## config.mk

```make
export PLATFORM = ihp-sg13g2
export DESIGN_NAME = fetch_unit
export DESIGN_NICKNAME = d
export VERILOG_FILES = /design/src/rtl/fetch_pkg.sv /design/src/rtl/fetch_skid_buf.sv /design/src/rtl/fetch_unit.sv
export SDC_FILE = /design/constraint.sdc
export NUM_CORES = 1
export LEC_CHECK = 0
export BUFFER_PORTS_ARGS = -buffer_cell sg13g2_buf_2
export CORE_UTILIZATION = 30
export CTS_CLUSTER_DIAMETER = 150
export CTS_CLUSTER_SIZE = 6
export DETAILED_ROUTE_END_ITERATION = 6
export GPL_ROUTABILITY_DRIVEN = 0
export PLACE_DENSITY = 0.54
export SLEW_MARGIN = 20
export SYNTH_ARGS = -nofsm -noshare
export SYNTH_HDL_FRONTEND = slang
export SYNTH_HIERARCHICAL = 1
export SYNTH_SLANG_ARGS = --single-unit
```

## constraint.sdc

```tcl
create_clock -name clk -period 2.3 [get_ports clk]
set_clock_uncertainty 0.2 [all_clocks]
set_input_delay 0.23 -clock clk [delete_from_list [all_inputs] [get_ports clk]]
set_output_delay 0.23 -clock clk [all_outputs]
set_load 0.01 [all_outputs]
```

## src/rtl/fetch_pkg.sv

```systemverilog
// Shared types for the instruction fetch unit: FSM states, skid-buffer depth and the
// buffered fetch entry.
package fetch_pkg;

   localparam int FIFO_DEPTH = 2;
   localparam int CNT_W      = $clog2(FIFO_DEPTH + 1);

   typedef enum logic {
      RUN  = 1'b0,
      HALT = 1'b1
   } fetch_state_e;

   typedef struct packed {
      logic [31:0] word;
      logic [31:0] pc;
      logic        fault;
   } fetch_entry_t;

endpackage

```

## src/rtl/fetch_skid_buf.sv

```systemverilog
// Two-entry FIFO between the code-memory return and decode. Flush wins over push/pop;
// head always shows the oldest entry (reset value is all zeros).
module fetch_skid_buf
   import fetch_pkg::*;
(
   input  logic             clk,
   input  logic             rst_n,
   input  logic             push,
   input  logic             pop,
   input  logic             flush,
   input  fetch_entry_t     din,
   output logic [CNT_W-1:0] count,
   output fetch_entry_t     head
);

   fetch_entry_t mem [FIFO_DEPTH];
   logic         wr_ptr, rd_ptr;
   logic         do_pop;

   assign do_pop = pop && (count != '0);
   assign head   = mem[rd_ptr];

   // Depth is 2, so a single toggling bit serves as each pointer.
   always_ff @(posedge clk or negedge rst_n) begin
      if (!rst_n) begin
         for (int i = 0; i < FIFO_DEPTH; i++) mem[i] <= '0;
         wr_ptr <= 1'b0;
         rd_ptr <= 1'b0;
         count  <= '0;
      end else if (flush) begin
         wr_ptr <= 1'b0;
         rd_ptr <= 1'b0;
         count  <= '0;
      end else begin
         if (push) begin
            mem[wr_ptr] <= din;
            wr_ptr      <= ~wr_ptr;
         end
         if (do_pop) rd_ptr <= ~rd_ptr;
         count <= count + CNT_W'(push) - CNT_W'(do_pop);
      end
   end

endmodule

```

## src/rtl/fetch_unit.sv

```systemverilog
// Instruction fetch: PC sequencing, one-cycle code memory, 2-entry skid buffer to decode.
// Optional FETCH_PERF_EN adds perf_fetch_count (accepted non-fault instructions).
module fetch_unit
   import fetch_pkg::*;
#(
   parameter logic [31:0] RESET_PC = 32'h0000_0000
) (
   input  logic        clk,
   input  logic        rst_n,
   output logic [31:0] fetch_address,
   input  logic [31:0] code_fetch,
   input  logic        misaligned,
   input  logic        redirect_valid,
   input  logic [31:0] redirect_pc,
   output logic        instr_valid,
   input  logic        instr_ready,
   output logic [31:0] instr,
   output logic [31:0] instr_pc,
   output logic        instr_fault
`ifdef FETCH_PERF_EN
   ,
   output logic [31:0] perf_fetch_count
`endif
);

   fetch_state_e     state, state_nxt;
   logic [31:0]      pc, pc_nxt, inflight_pc;
   logic             inflight, issue, push, pop;
   logic [CNT_W-1:0] count;
   logic [CNT_W:0]   occ;
   fetch_entry_t     din, head;

   assign fetch_address = pc;
   assign pop           = instr_valid && instr_ready;
   // Slots committed after this cycle; never underflows since pop implies count >= 1.
   assign occ           = {1'b0, count} + (CNT_W+1)'(inflight) - (CNT_W+1)'(pop);

   always_comb begin
      state_nxt = state;
      pc_nxt    = pc;
      issue     = 1'b0;
      push      = 1'b0;
      if (redirect_valid) begin
         state_nxt = RUN;
         pc_nxt    = redirect_pc;
      end else begin
         issue = (state == RUN) && (occ < (CNT_W+1)'(FIFO_DEPTH));
         // Returns still in flight once a fault is queued are dropped, so the fault is
         // the last entry decode sees until the next redirect.
         push  = inflight && (state == RUN);
         if (issue) pc_nxt = pc + 32'd4;
         if (push && misaligned) state_nxt = HALT;
      end
   end

   always_ff @(posedge clk or negedge rst_n) begin
      if (!rst_n) begin
         state       <= RUN;
         pc          <= RESET_PC;
         inflight    <= 1'b0;
         inflight_pc <= '0;
      end else begin
         state    <= state_nxt;
         pc       <= pc_nxt;
         inflight <= issue;
         if (issue) inflight_pc <= pc;
      end
   end

   assign din = '{word: code_fetch, pc: inflight_pc, fault: misaligned};

   fetch_skid_buf u_skid (
      .clk   (clk),
      .rst_n (rst_n),
      .push  (push),
      .pop   (pop),
      .flush (redirect_valid),
      .din   (din),
      .count (count),
      .head  (head)
   );

   assign instr_valid = (count != '0);
   assign instr       = head.word;
   assign instr_pc    = head.pc;
   assign instr_fault = head.fault;

`ifdef FETCH_PERF_EN
   always_ff @(posedge clk or negedge rst_n) begin
      if (!rst_n)                   perf_fetch_count <= '0;
      else if (pop && !instr_fault) perf_fetch_count <= perf_fetch_count + 32'd1;
   end
`endif

endmodule

```

## Word level (Yosys, flattened, before mapping)

Index checks and enable logic that the tools add are counted.

- Bits in read-only memories: 0
- Memories: 0
- Bits in registers: 200
- Output and inout bits: 98
- Bits in writable memories: 0
- Latch bits: 0

- $add $sub $neg: 5
- Reduce and logical (&&, ||, !) cells: 12
- Divide/modulo/power cells: 0
- Bitwise gates (word level): 6
- Shift operators: 0
- $lt $le $gt $ge: 4
- Equal/unequal tests: 0
- $mul: 0
- Mux-type cells: 17

Operators by type and width:

| cell | number |
|---|---|
| 65-bit 2-to-1 mux | 4 |
| 130-bit bitwise mux | 1 |
| 65-bit demux with 1-bit select | 1 |
| 32-bit 2-to-1 mux | 2 |
| 32-bit by 3-bit adder with 32-bit output (second input constant) | 1 |
| 2-bit nonzero test | 5 |
| 1-bit 2-to-1 mux | 8 |
| 1-bit logical AND | 6 |
| 2-bit greater-or-equal comparator (second input constant) | 2 |
| 1-bit NOT | 4 |
| 1-bit NOT with 2-bit output | 2 |
| 2-bit by 1-bit adder with 3-bit output | 1 |
| 3-bit by 2-bit less-than comparator with 1-bit output (second input constant) | 1 |
| 3-bit by 1-bit subtractor with 3-bit output | 1 |
| 2-bit by 1-bit adder with 2-bit output | 1 |
| 2-bit by 1-bit less-than comparator with 1-bit output (second input constant) | 1 |
| 2-bit 2-to-1 mux | 1 |
| 2-bit AND reduction | 1 |
| 2-bit by 1-bit subtractor with 2-bit output | 1 |

## Logic depth before layout (Yosys ltp)

Gate-level depths: netlist of the first run.

- Word-level depth: 7
- Gate-level depth with buffers: 8
- Depth with buffers taken out: 7

## Hierarchy

The synthesis of the first run kept the hierarchy.

By module, submodules not included:

| module | instances | cells an instance | area each (µm²) |
|---|---|---|---|
| fetch_skid_buf | 1 | 369 | 10763.0 |
| fetch_unit | 1 | 289 | 5996.6 |

## Least setup slack after synthesis of the first run

OpenSTA, ideal clock, no wires.

- Kind: in2reg
- Start: in redirect_valid
- End: reg u_skid/mem[66] (netlist bit)
- Path slack: 604 ps
- Arrival time: 1374 ps
- Buffers on the path: 4
- Setup time: 122 ps
- Cell stages on the path: 8
- Required time: 1978 ps
- Path through: buf_4 -> buf_1 -> nor3_1 -> nor2b_2 -> nor2b_2 -> buf_8 -> buf_16 -> mux2_1

- Longest elaborated chain between the ends: 2
- Elaborated cells between the ends (all ways): 3
- Classes of those cells: mux (1); bitwise (1); reduce/logical (1)

RTL lines:

| element | RTL line | text |
|---|---|---|
| from (decl) | fetch_unit.sv:13 | `input logic redirect_valid,` |
| 1-bit 2-to-1 mux | fetch_unit.sv:43 | `if (redirect_valid) begin` |
| named net push | fetch_unit.sv:28 | `logic inflight, issue, push, pop;` |
| 2-bit AND reduction (no source line) | - |  |
| to (signal, indexed assignment) | fetch_skid_buf.sv:36 | `mem[wr_ptr] <= din;` |
| to (decl) | fetch_skid_buf.sv:16 | `fetch_entry_t mem [FIFO_DEPTH];` |

The timed path passes the listed nets, and every way through them passes these cells.
A chain may end at the register's enable or synchronous reset.

## Final worst setup path of the first run

- Start: reg pc[4], in the netlist fetch_address[4]
- End: reg pc[30], in the netlist fetch_address[30]

- Longest elaborated chain between the ends: 3

RTL lines:

| element | RTL line | text |
|---|---|---|
| from (decl) | fetch_unit.sv:27 | `logic [31:0] pc, pc_nxt, inflight_pc;` |
| from (signal assigned) | fetch_unit.sv:64 | `pc <= pc_nxt;` |
| 32-bit by 3-bit adder with 32-bit output | fetch_unit.sv:51 | `if (issue) pc_nxt = pc + 32'd4;` |
| 32-bit 2-to-1 mux | fetch_unit.sv:51 |  |
| 32-bit 2-to-1 mux | fetch_unit.sv:43 |  |

No other way between the ends. The select of a mux whose other input is x is not followed.

==> results of run 1 <==
## repair_timing
action / in CTS / in global routing
resized for setup: 0 / 0
hold buffers: 70 / 0
endpoints found under the setup margin: 0 / 0
endpoints found under the hold margin: 103 / 0
## state kept, by name, summed over array words and instances (netlist names)
signal and flops:
inflight 1, fetch_address 32, u_skid/rd_ptr 1, inflight_pc 32
u_skid/wr_ptr 1, u_skid/mem 130, state 1, u_skid/count 2
## kinds of logic after synthesis
| group | count (synthesis) |
|---|---|
| XOR/XNOR | 29 |
| AO/OA/AOI/OAI | 32 |
| AND/OR/NAND/NOR | 109 |
| multiplexers | 240 |
| buffers and inverters | 48 |
| flip-flops | 200 |
## through the flow
stage	instance area, sq um	power (mW)	worst slack, ps	hold WS, ps	util
2_1_floorplan	16800	7.16	604	79.2	-
3_3_place_gp	18400	7.93	428	108	0.334
4_1_cts	21100	11.2	379	7.91	0.382
3_5_place_dp	18400	7.94	446	109	0.334
6_report	21100	11.1	433	45.8	0.382
5_1_grt	21100	11.5	304	55.8	0.382
## layer usage
layer	track usage	vias to the layer above
Metal5	0	-
Metal4	0	0
Metal3	0.112	37
Metal2	0.129	2809
Metal1	-	3222
## worst max-delay path, delay by kind of cell (launching register included)
family / cells / cell delay, ps
muxes: 1 / 110
and+or+nand+nor: 3 / 980
DFF: 1 / 290
xor gates and xnor gates: 1 / 160
## worst max-delay path by stage
stage                     slack [ps]  cells past startpoint                 to              from
final                            430                      5  fetch_address[30]  fetch_address[4]
after global routing             300                      4       instr_pc[29]     u_skid/rd_ptr
after CTS                        380                      4       instr_pc[29]     u_skid/rd_ptr
after floorplan                  600                      8     u_skid/mem[66]    redirect_valid
after global placement           430                      6  fetch_address[26]  fetch_address[4]
after detailed placement         450                      6  fetch_address[27]  fetch_address[4]
## placed cells by master (no fill, tap or decap)
cell             n
xor2_1          13
and4_1           3
buf_1           83
and2_1           5
a21o_1           5
nand4_1         11
nor4_1           8
nor2b_1          5
or2_1            1
a21oi_2          1
nand3b_1         1
buf_4            3
dlygate4sd3_1   70
nor4_2           9
and3_1           2
nand2b_1         3
buf_8           37
nor2_1           9
nand3_1         13
nor3_1           9
and4_2           2
mux2_2           1
mux2_1         239
dfrbpq_1       200
nor2b_2          2
a21oi_1          5
xnor2_1         16
buf_16          16
inv_1           15
o21ai_1         21
nand2_1         26
buf_2          180
## where the power goes
part	switching, mW	internal, mW
sequential	0.350	5.91
clock	1.08	2.08
combinational	0.630	1.02
## cell type report
cell class / instances / area share
Clock buffer: 49 / 0.0712
Clock inverter: 8 / 0.00206
Inverter: 7 / 0.00180
Multi-Input combinational cell: 410 / 0.294
Sequential cell: 200 / 0.464
Timing Repair Buffer: 340 / 0.167
==> metrics.md, run 1 <==
| Metric | Value |
|---|---|
| Tot GR Track Use | `0.0602` |
| Largest cells by area after synthesis | `dfrbpq_1, mux2_1, xnor2_1` |
| Final hold violation count | `0` |
| Pwr dens | `524 nW/um^2` |
| Seq/Total Area, Yosys | `0.585` |
| DR top layer | `Metal4` |
| Ratio of cells with drive above 1 in the final layout | `0.248` |
| Clock transition at the registers of the reported paths | `30 ps` |
| First-pass GRT wire length | `50.7 mm` |
| Largest family of logic cells by synthesized area | `multiplexers` |
| Primary FF master, synth | `dfrbpq_1` |
| Min-delay src | `instr_ready` |
| # DRC | `0` |
| Compound-Gate Fraction of Synth Area | `0.0187` |
| Slew Limit Headroom | `0.845` |
| Syn-to-layout area delta | `26.0%` |
| Antenna-violating nets left | `0` |
| Final cell count without fillers | `1014` |
| Hold depth | `6` |
| CTS H-Tree Depth | `5` |
| Skew-Pair Late Insertion Delay | `370 ps` |
| Reg2reg end | `fetch_address[30]` |
| Max-Cap Viols | `0` |
| Final Slew Violations | `0` |
| DR iter-0 viols | `159` |
| Critical Path RT | `2360 ps` |
| Postcts setup bufs | `0` |
| Sequential cell area | `9800 sq um` |
| TritonCTS clock tree | `built` |
| Metal2 WL | `16.3 mm` |
| Total CTS buffers | `49` |
| Status | `complete, but fails checks` |
| Top-count cell post-synth | `mux2_1` |
| Final wirelength | `33.7 mm` |
| Yosys warning total | `4` |
| Final setup TNS | `0 ps` |
| Slowest stage cell, crit path | `nand4_1` |
| Min Tclk post-route | `1870 ps` |
| Metal3 wire length | `17.1 mm` |
| Crit share post-route | `0.812` |
| CP Class | `reg2reg` |
| Clk sinks | `200` |
| XOR/XNOR share of the synthesized area | `0.0251` |
| Ant. Diodes | `0` |
| Mux cell area share after synthesis | `0.260` |
| Worst R2R Path Depth | `5` |
| Crit end category | `flop` |
| Initial antenna violation count | `0` |
| Area share of and/or/nand/nor cells after synthesis | `0.0670` |
| Startpoint types | `flop` |
| R2R setup slack | `430 ps` |
| Initial Util | `0.303` |
| Synth unique cells | `31` |
| Pre-antenna DRT Iters | `4` |
| Cell chain of the critical path | `and4_1, nand4_1, nor4_1, xor2_1, mux2_1` |
| Max clock buf depth | `3` |
| IO Port Bufs | `166` |
| DR WL Metal4 | `229 microns` |
| Area leader, netlist | `dfrbpq_1` |
| Synthesis-stage register bit count | `200` |
| Min-delay worst type | `in2reg` |
| Reg-to-Reg Start | `fetch_address[4]` |
| Grt total ovfl | `0` |
| Die area | `73600 sq um` |
| Slowest stage delay, CP | `390 ps` |
| Nets@finish | `1077` |
| Synth Instances | `658` |
| Multi-input logic area | `6210 sq um` |
| Vias post-DR | `6068` |
| Well Taps | `0` |
| Drt wl/cell | `33.2 microns` |
| Pins over their fanout limit | `1` |
| Setup violations, final | `0` |
| Placed Cells | `887` |
| Violated checks | `fanout limit` |
| Die height | `271 microns` |
| Detailed placement HPWL | `25.8 mm` |
| Via density | `5.98` |
| Ports | `167` |
| Crit-path max FO | `8` |
| RSZ-0062 raised after global routing | `no` |
| Top cell type's share of synthesized area | `0.585` |
| Synth Cell Area | `16800 sq um` |
| Post-Syn Nets | `727` |
| Largest net degree at the start of global routing | `17` |
| Filler instances | `3340` |
| Hold EP | `u_skid/rd_ptr` |
| Root buffer cell | `buf_8` |
| Worst-Margin Slew | `388 ps` |
| Post-Syn Area per Cell | `25.5 sq um` |
| Top cells by count, synth | `mux2_1, dfrbpq_1, nand2_1, o21ai_1, xnor2_1` |
| Max frequency | `536 MHz` |
| Core ar. | `55200 sq um` |
| Vias in the first global route | `7029` |
| Rows | `62` |
| DIE WIDTH | `271 microns` |
| Worst endpoint data arrival time | `1920 ps` |
| Peak supply drop | `4.92 mV` |
| LEAKAGE | `2290 nW` |
No activity file was read; power rests on OpenSTA's default activity.
==> run 2, diff against run 1 <==
==> constraint.sdc (replaced) <==
create_clock -name clk -period 1.9 [get_ports clk]
set_clock_uncertainty 0.2 [all_clocks]
set_input_delay 0.19 -clock clk [delete_from_list [all_inputs] [get_ports clk]]
set_output_delay 0.19 -clock clk [all_outputs]
set_load 0.01 [all_outputs]
==> run 2 against run 1 <==
  * The run still ends with fanout limit unresolved
  * Global-route usage up 0.12 points
  * Combinational power up 22%
  * Sequential share of layout area down 0.27 points
  * Register-to-register slack worse by 230 ps
  * Routed wire length up 1.6%
  * First-iteration DRC count up 16%
  * Largest power group unchanged
==> metrics.md, run 2 (synthesis results as in run 1) <==
| Metric | Value |
|---|---|
| Status | `complete, but fails checks` |
| Violated checks | `fanout limit` |
| Vias post-DR | `6049` |
| Max clock buf depth | `3` |
| Antenna-violating nets left | `0` |
| Final hold violation count | `0` |
| # DRC | `0` |
| DIE WIDTH | `271 microns` |
| TritonCTS clock tree | `built` |
| Final wirelength | `34.2 mm` |
| Fin Hold WS | `114 ps` |
| Clk sinks | `200` |
| Worst-Margin Slew | `300 ps` |
| Setup violations, final | `0` |
| Drt wl/cell | `33.4 microns` |
| Critical Path RT | `1950 ps` |
| Crit share post-route | `0.919` |
| Ratio of cells with drive above 1 in the final layout | `0.253` |
| Pre-antenna DRT Iters | `4` |
| Max-Cap Viols | `0` |
| Vias in the first global route | `6955` |
| Crit end category | `flop` |
| Most common cell after layout, fill and taps aside | `mux2_1` |
| Grt total ovfl | `0` |
| Design Area, Final | `21200 sq um` |
| Ports | `167` |
| RSZ-0062 raised after global routing | `no` |
| CTS H-Tree Depth | `5` |
| Die area | `73600 sq um` |
| Total CTS buffers | `49` |
| Initial Util | `0.303` |
| Final setup TNS | `0 ps` |
| Final Slew Violations | `0` |
| Slowest stage cell, crit path | `dlygate4sd3_1` |
| Ant. Diodes | `0` |
| Rows | `62` |
| IO Port Bufs | `166` |
| Commonest cells after routing, fill and taps aside | `mux2_1, dfrbpq_1, buf_2` |
| Cell chain of the critical path | `dlygate4sd3_1, buf_2, nor3_1, nor2b_2, nor2b_2, buf_8, buf_2, buf_1, mux2_1` |
| DR iter-0 viols | `184` |
| First-pass GRT wire length | `51.2 mm` |
| Largest net degree at the start of global routing | `17` |
| Crit-path max FO | `8` |
| Skew-Pair Late Insertion Delay | `370 ps` |
| Well Taps | `0` |
| LEAKAGE | `2290 nW` |
| Slew Limit Headroom | `0.881` |
| Max frequency | `573 MHz` |
| Detailed placement HPWL | `26.3 mm` |
| Initial antenna violation count | `0` |
| Via density | `5.91` |
| Max reg flops | `130` |
| Root buffer cell | `buf_8` |
| Nets@finish | `1087` |
| Clock transition at the registers of the reported paths | `30 ps` |
| Postcts setup bufs | `0` |
| Final cell count without fillers | `1024` |
| Tot GR Track Use | `0.0615` |
| Startpoint types | `input pin` |
| Placed Cells | `899` |
| Slowest stage delay, CP | `360 ps` |
| Syn-to-layout area delta | `26.7%` |
| Util after Layout | `0.385` |
| Pwr dens | `632 nW/um^2` |
| Pins over their fanout limit | `1` |
| Reg with most FFs | `u_skid/mem` |
| Area after DPL | `18600 sq um` |
| Worst endpoint data arrival time | `1800 ps` |
| Die height | `271 microns` |
| Min-delay worst type | `reg2reg` |
| Peak supply drop | `5.43 mV` |
| CP Class | `in2reg` |
| Core ar. | `55200 sq um` |
| Min Tclk post-route | `1750 ps` |
## run 2: cell count changes in the layout (fill, tap and decap cells not counted), sizes merged
| cell | previous run | this run |
|---|---|---|
| dlygate4sd3 | 70 | 68 |
| buf | 319 | 331 |
## run 2: worst paths after layout
path	startpoint	endpoint	slack (ps)	depth (start not counted)
max in group asynchronous	rst_n	u_skid/mem[105]	730	5
hold / removal	u_skid/mem[76]	u_skid/mem[76]	110	1
min in group asynchronous	rst_n	fetch_address[5]	280	2
setup / recovery	redirect_valid	u_skid/mem[108]	150	9
hold reg to reg	u_skid/mem[76]	u_skid/mem[76]	110	1
setup reg to reg	inflight	u_skid/mem[108]	200	8
## run 2: metrics by stage
stage	power (mW)	setup WS (ps)
floorplan	8.67	244
global placement	9.61	240
detailed placement	9.63	123
CTS	13.6	87.9
global route	14.0	21.9
finish	13.4	154
## run 2: power by group
part / switching, mW / internal [mW] / total, mW
Sequential: 0.409 / 7.15 / 7.56
Clock: 1.33 / 2.51 / 3.84
Combinational: 0.780 / 1.24 / 2.02
Total: 2.52 / 10.9 / 13.4
## run 2: critical path, delay by kind of cell
family / cells / cell delay, ps
buf+inv: 5 / 910
simple gates: 3 / 470
mux: 1 / 220
## run 2: cell type report
cell class	instances	area, sq um
sequential	200	9800
inverter	7	38.1
clock inverter	8	43.5
fill	3323	34000
timing repair buffer	350	3640
multi-input combinational	410	6210
clock buffer	49	1500
## run 2: repair_timing
item / CTS / global route
gates resized for setup: 0 / 0
endpoints found under the hold margin: 105 / 0
hold buffers: 68 / 0
## run 2: metal layers
metal,vias up,track usage,share of wire,routed length [microns]
Metal1,3249,-,-,-
Metal2,2775,0.133,0.49,16800
Metal3,25,0.114,0.50,17200
Metal4,0,0,0.0051,176
Metal5,-,0,0,0
==> run 3, diff against run 2 <==
--- a/config.mk
+++ b/config.mk
@@ -5,6 +5,7 @@
 export SDC_FILE = /design/constraint.sdc
 export NUM_CORES = 1
 export LEC_CHECK = 0
+export ABC_AREA = 1
 export BUFFER_PORTS_ARGS = -buffer_cell sg13g2_buf_2
 export CORE_UTILIZATION = 30
 export CTS_CLUSTER_DIAMETER = 150
==> run 3 against run 2 <==
  * The flow finishes with violations (fanout limit, setup timing)
  * Hold slack lost 29 ps
  * Total power shrank 1.5%
  * Maximum frequency shrank 25%
  * First-iteration DRC count grew 67%
  * Utilization grew 0.97 points
  * Sequential power shrank 2%
  * Non-clock buffer count grew 88
  * Combinational power shrank 2%
  * Clock power is essentially flat
  * Critical path type is now reg2reg
  * Critical endpoint is now fetch_address[29]
  * Largest cell class unchanged
  * Highest routed layer unchanged
==> metrics.md, run 3 <==
| Metric | Value |
|---|---|
| Ratio of cells with drive above 1 in the final layout | `0.201` |
| Ports | `167` |
| Violated checks | `fanout limit, setup timing` |
| Filler instances | `3429` |
| Synth Cell Area | `16800 sq um` |
| Top cell type's share of synthesized area | `0.584` |
| First-pass GRT wire length | `55.2 mm` |
| Max frequency | `427 MHz` |
| Buf+Inv Stages, Crit Path | `1` |
| Drt wl/cell | `25.8 microns` |
| Status | `complete, but fails checks` |
| Commonest cells after routing, fill and taps aside | `dfrbpq_1, nand2_1, buf_2` |
| Syn-to-layout area delta | `30.1%` |
| Fin Hold WS | `85.9 ps` |
| Critical path origin | `fetch_address[2]` |
| Top-count cell post-synth | `dfrbpq_1` |
| Logic pwr share | `0.150` |
| Final hold violation count | `0` |
| Largest cells by area after synthesis | `dfrbpq_1, nand2_1, o21ai_1` |
| Crit end category | `flop` |
| Pwr dens | `606 nW/um^2` |
| Critical Path RT | `1950 ps` |
| Internal power | `10.6 mW` |
| Reg-to-Reg Start | `fetch_address[2]` |
| Initial antenna violation count | `0` |
| Min-delay worst type | `reg2reg` |
| Hold depth | `2` |
| # DRC | `0` |
| DR iter-0 viols | `308` |
| IO Port Bufs | `166` |
| LEAKAGE | `2240 nW` |
| Net Sw Power | `2.67 mW` |
| Slowest stage cell, crit path | `dfrbpq_2` |
| Area leader, netlist | `dfrbpq_1` |
| DR WL Metal4 | `147 microns` |
| Vias post-DR | `7565` |
| Vias in the first global route | `8407` |
| Max clock buf depth | `3` |
| Worst endpoint data arrival time | `2390 ps` |
| Placed Cells | `1208` |
| Root buffer cell | `buf_8` |
| Startpoint types | `flop` |
| Antenna-violating nets left | `0` |
| Reg2reg end | `fetch_address[29]` |
| Pre-antenna DRT Iters | `4` |
| Pins over their fanout limit | `1` |
| Yosys warning total | `4` |
| Detailed placement HPWL | `26.8 mm` |
| Crit path depth | `15` |
| Reg with most FFs | `u_skid/mem` |
| Worst-Margin Slew | `251 ps` |
| Max reg flops | `130` |
| Initial Util | `0.303` |
| Via density | `5.52` |
| Final wirelength | `35.4 mm` |
| Cell chain of the critical path | `buf_2, nand2_2, nor3_2, nand4_1, nor3_2, nand4_1, nor3_2, nand4_1, nor3_2, nand4_1, nor3_2, nand3_1, nand2_1, nand3_1, nand2_1` |
| Grt total ovfl | `0` |
| Tot GR Track Use | `0.0636` |
| Sw Ratio | `0.202` |
| CP Class | `reg2reg` |
| Ant. Diodes | `0` |
| Well Taps | `0` |
| Top Family by Delay on Critical Path | `simple AND/OR/NAND/NOR gates` |
| Final cell count without fillers | `1370` |
| Synth unique cells | `26` |
| Max-Cap Viols | `0` |
| Metal3 wire length | `17.1 mm` |
| DP Worst Slack | `-394 ps` |
| Largest net degree at the start of global routing | `17` |
| Rows | `62` |
| Clock power share | `0.289` |
| TritonCTS clock tree | `built` |
| Clk sinks | `200` |
| Worst R2R Path Depth | `15` |
| Peak supply drop | `9.42 mV` |
| Total CTS buffers | `49` |
| Synth Instances | `929` |
| Skew-Pair Late Insertion Delay | `370 ps` |
| Synthesis-stage register bit count | `200` |
| Die height | `271 microns` |
| Final Slew Violations | `0` |
| Most common cell after layout, fill and taps aside | `dfrbpq_1` |
| CTS H-Tree Depth | `5` |
| Area after DPL | `18800 sq um` |
| Min Tclk post-route | `2340 ps` |
| Primary FF master, synth | `dfrbpq_1` |
| Setup violations, final | `14` |
| Crit share post-route | `1.23` |
| Nets@finish | `1433` |
| Reg power frac | `0.561` |
| Post-Syn Nets | `998` |
| R2R setup slack | `-440 ps` |
| Seq/Total Area, Yosys | `0.584` |
| Clock transition at the registers of the reported paths | `30 ps` |
| Setup ws final | `-440 ps` |
| Design Area, Final | `21800 sq um` |
| Post-Syn Area per Cell | `18.1 sq um` |
| Core ar. | `55300 sq um` |
| Crit path to | `fetch_address[29]` |
| Total chip power | `13.2 mW` |
| Metal2 WL | `18.2 mm` |
| Slowest stage delay, CP | `190 ps` |
| Top cells by count, synth | `dfrbpq_1, nand2_1, o21ai_1, inv_1, mux2_1` |
| DIE WIDTH | `271 microns` |
| RSZ-0062 raised after global routing | `yes` |
| Die area | `73700 sq um` |
| Crit-path max FO | `3` |
| Most common cell on crit path | `nor3_2` |
| Slew Limit Headroom | `0.900` |
-- run 3: cell count changes after synthesis, sizes merged, moves of 17 or more --
cell / delta
a21oi: +30
a22oi: +18
nand3: +18
nor4: -17
nor2: +22
o21ai: +128
mux2: -170
inv: +98
nand2: +168
-- run 3: area by class of cell --
| cell class | count | area, sq um | share of cell area |
|---|---|---|---|
| Clock inverter | 8 | 43.5 | 0.00200 |
| Inverter | 105 | 579 | 0.0265 |
| Sequential cell | 200 | 9800 | 0.449 |
| Timing Repair Buffer | 438 | 4280 | 0.196 |
| Clock buffer | 49 | 1500 | 0.0689 |
| Multi-Input combinational cell | 570 | 5610 | 0.257 |
-- run 3: repair_timing --
item | 4_1_cts | 5_1_grt
pin swaps | 9 | 17
hold endpoints to repair | 105 | 0
gates resized for setup | 10 | 5
hold buffers | 69 | 0
endpoints found under the setup margin | 12 | 20
setup buffers | 50 | 9
-- run 3: logic make-up (layout without fill, tap and decap cells) --
kind of cell    after synthesis  after routing  share of synthesized area
xor+xnor                      8              8                    0.00692
mux                          70             70                     0.0758
buf+inv                     159            600                     0.0846
simple gates                287            287                      0.135
flops                       200            200                      0.584
compound gates              205            205                      0.113
-- run 3: worst min-delay path by stage --
| stage | slack [ps] | end | start |
|---|---|---|---|
| after floorplan | 70 | u_skid/mem[104] | u_skid/mem[104] |
| after global placement | 80 | u_skid/mem[102] | u_skid/mem[102] |
| after detailed placement | 80 | u_skid/mem[101] | u_skid/mem[101] |
| after CTS | 90 | u_skid/mem[90] | u_skid/mem[90] |
| after global routing | 100 | u_skid/mem[18] | u_skid/mem[18] |
| final | 90 | u_skid/mem[73] | u_skid/mem[73] |
-- run 3: power groups by stage --
stage          registers [mW]  clock network [mW]  logic (mW)
2_1_floorplan            7.40                   0        1.05
3_3_place_gp             7.46                   0        1.89
3_5_place_dp             7.47                   0        1.91
4_1_cts                  7.43                3.90        2.04
5_1_grt                  7.51                4.08        2.25
6_report                 7.42                3.83        1.98
-- run 3: metal layers --
layer   up-vias  track usage  share of wire
Metal2     3430        0.147           0.51
Metal1     4103            -              -
Metal3       32        0.111           0.48
Metal4        0     0.000116         0.0042
Metal5        -            0              0
-- run 3: stage by stage --
step | TNS [ps] | util
floorplan | -2860 | -
global placement | -2660 | 0.340
detailed placement | -3000 | 0.340
CTS | -4090 | 0.396
global route | -7530 | 0.394
finish | -4770 | 0.394
-- run 3: tightest hold or removal path: stages, from the launching register on --
cell	delay [ps]
dfrbpq_1	180
nand2_1	40
o21ai_1	40
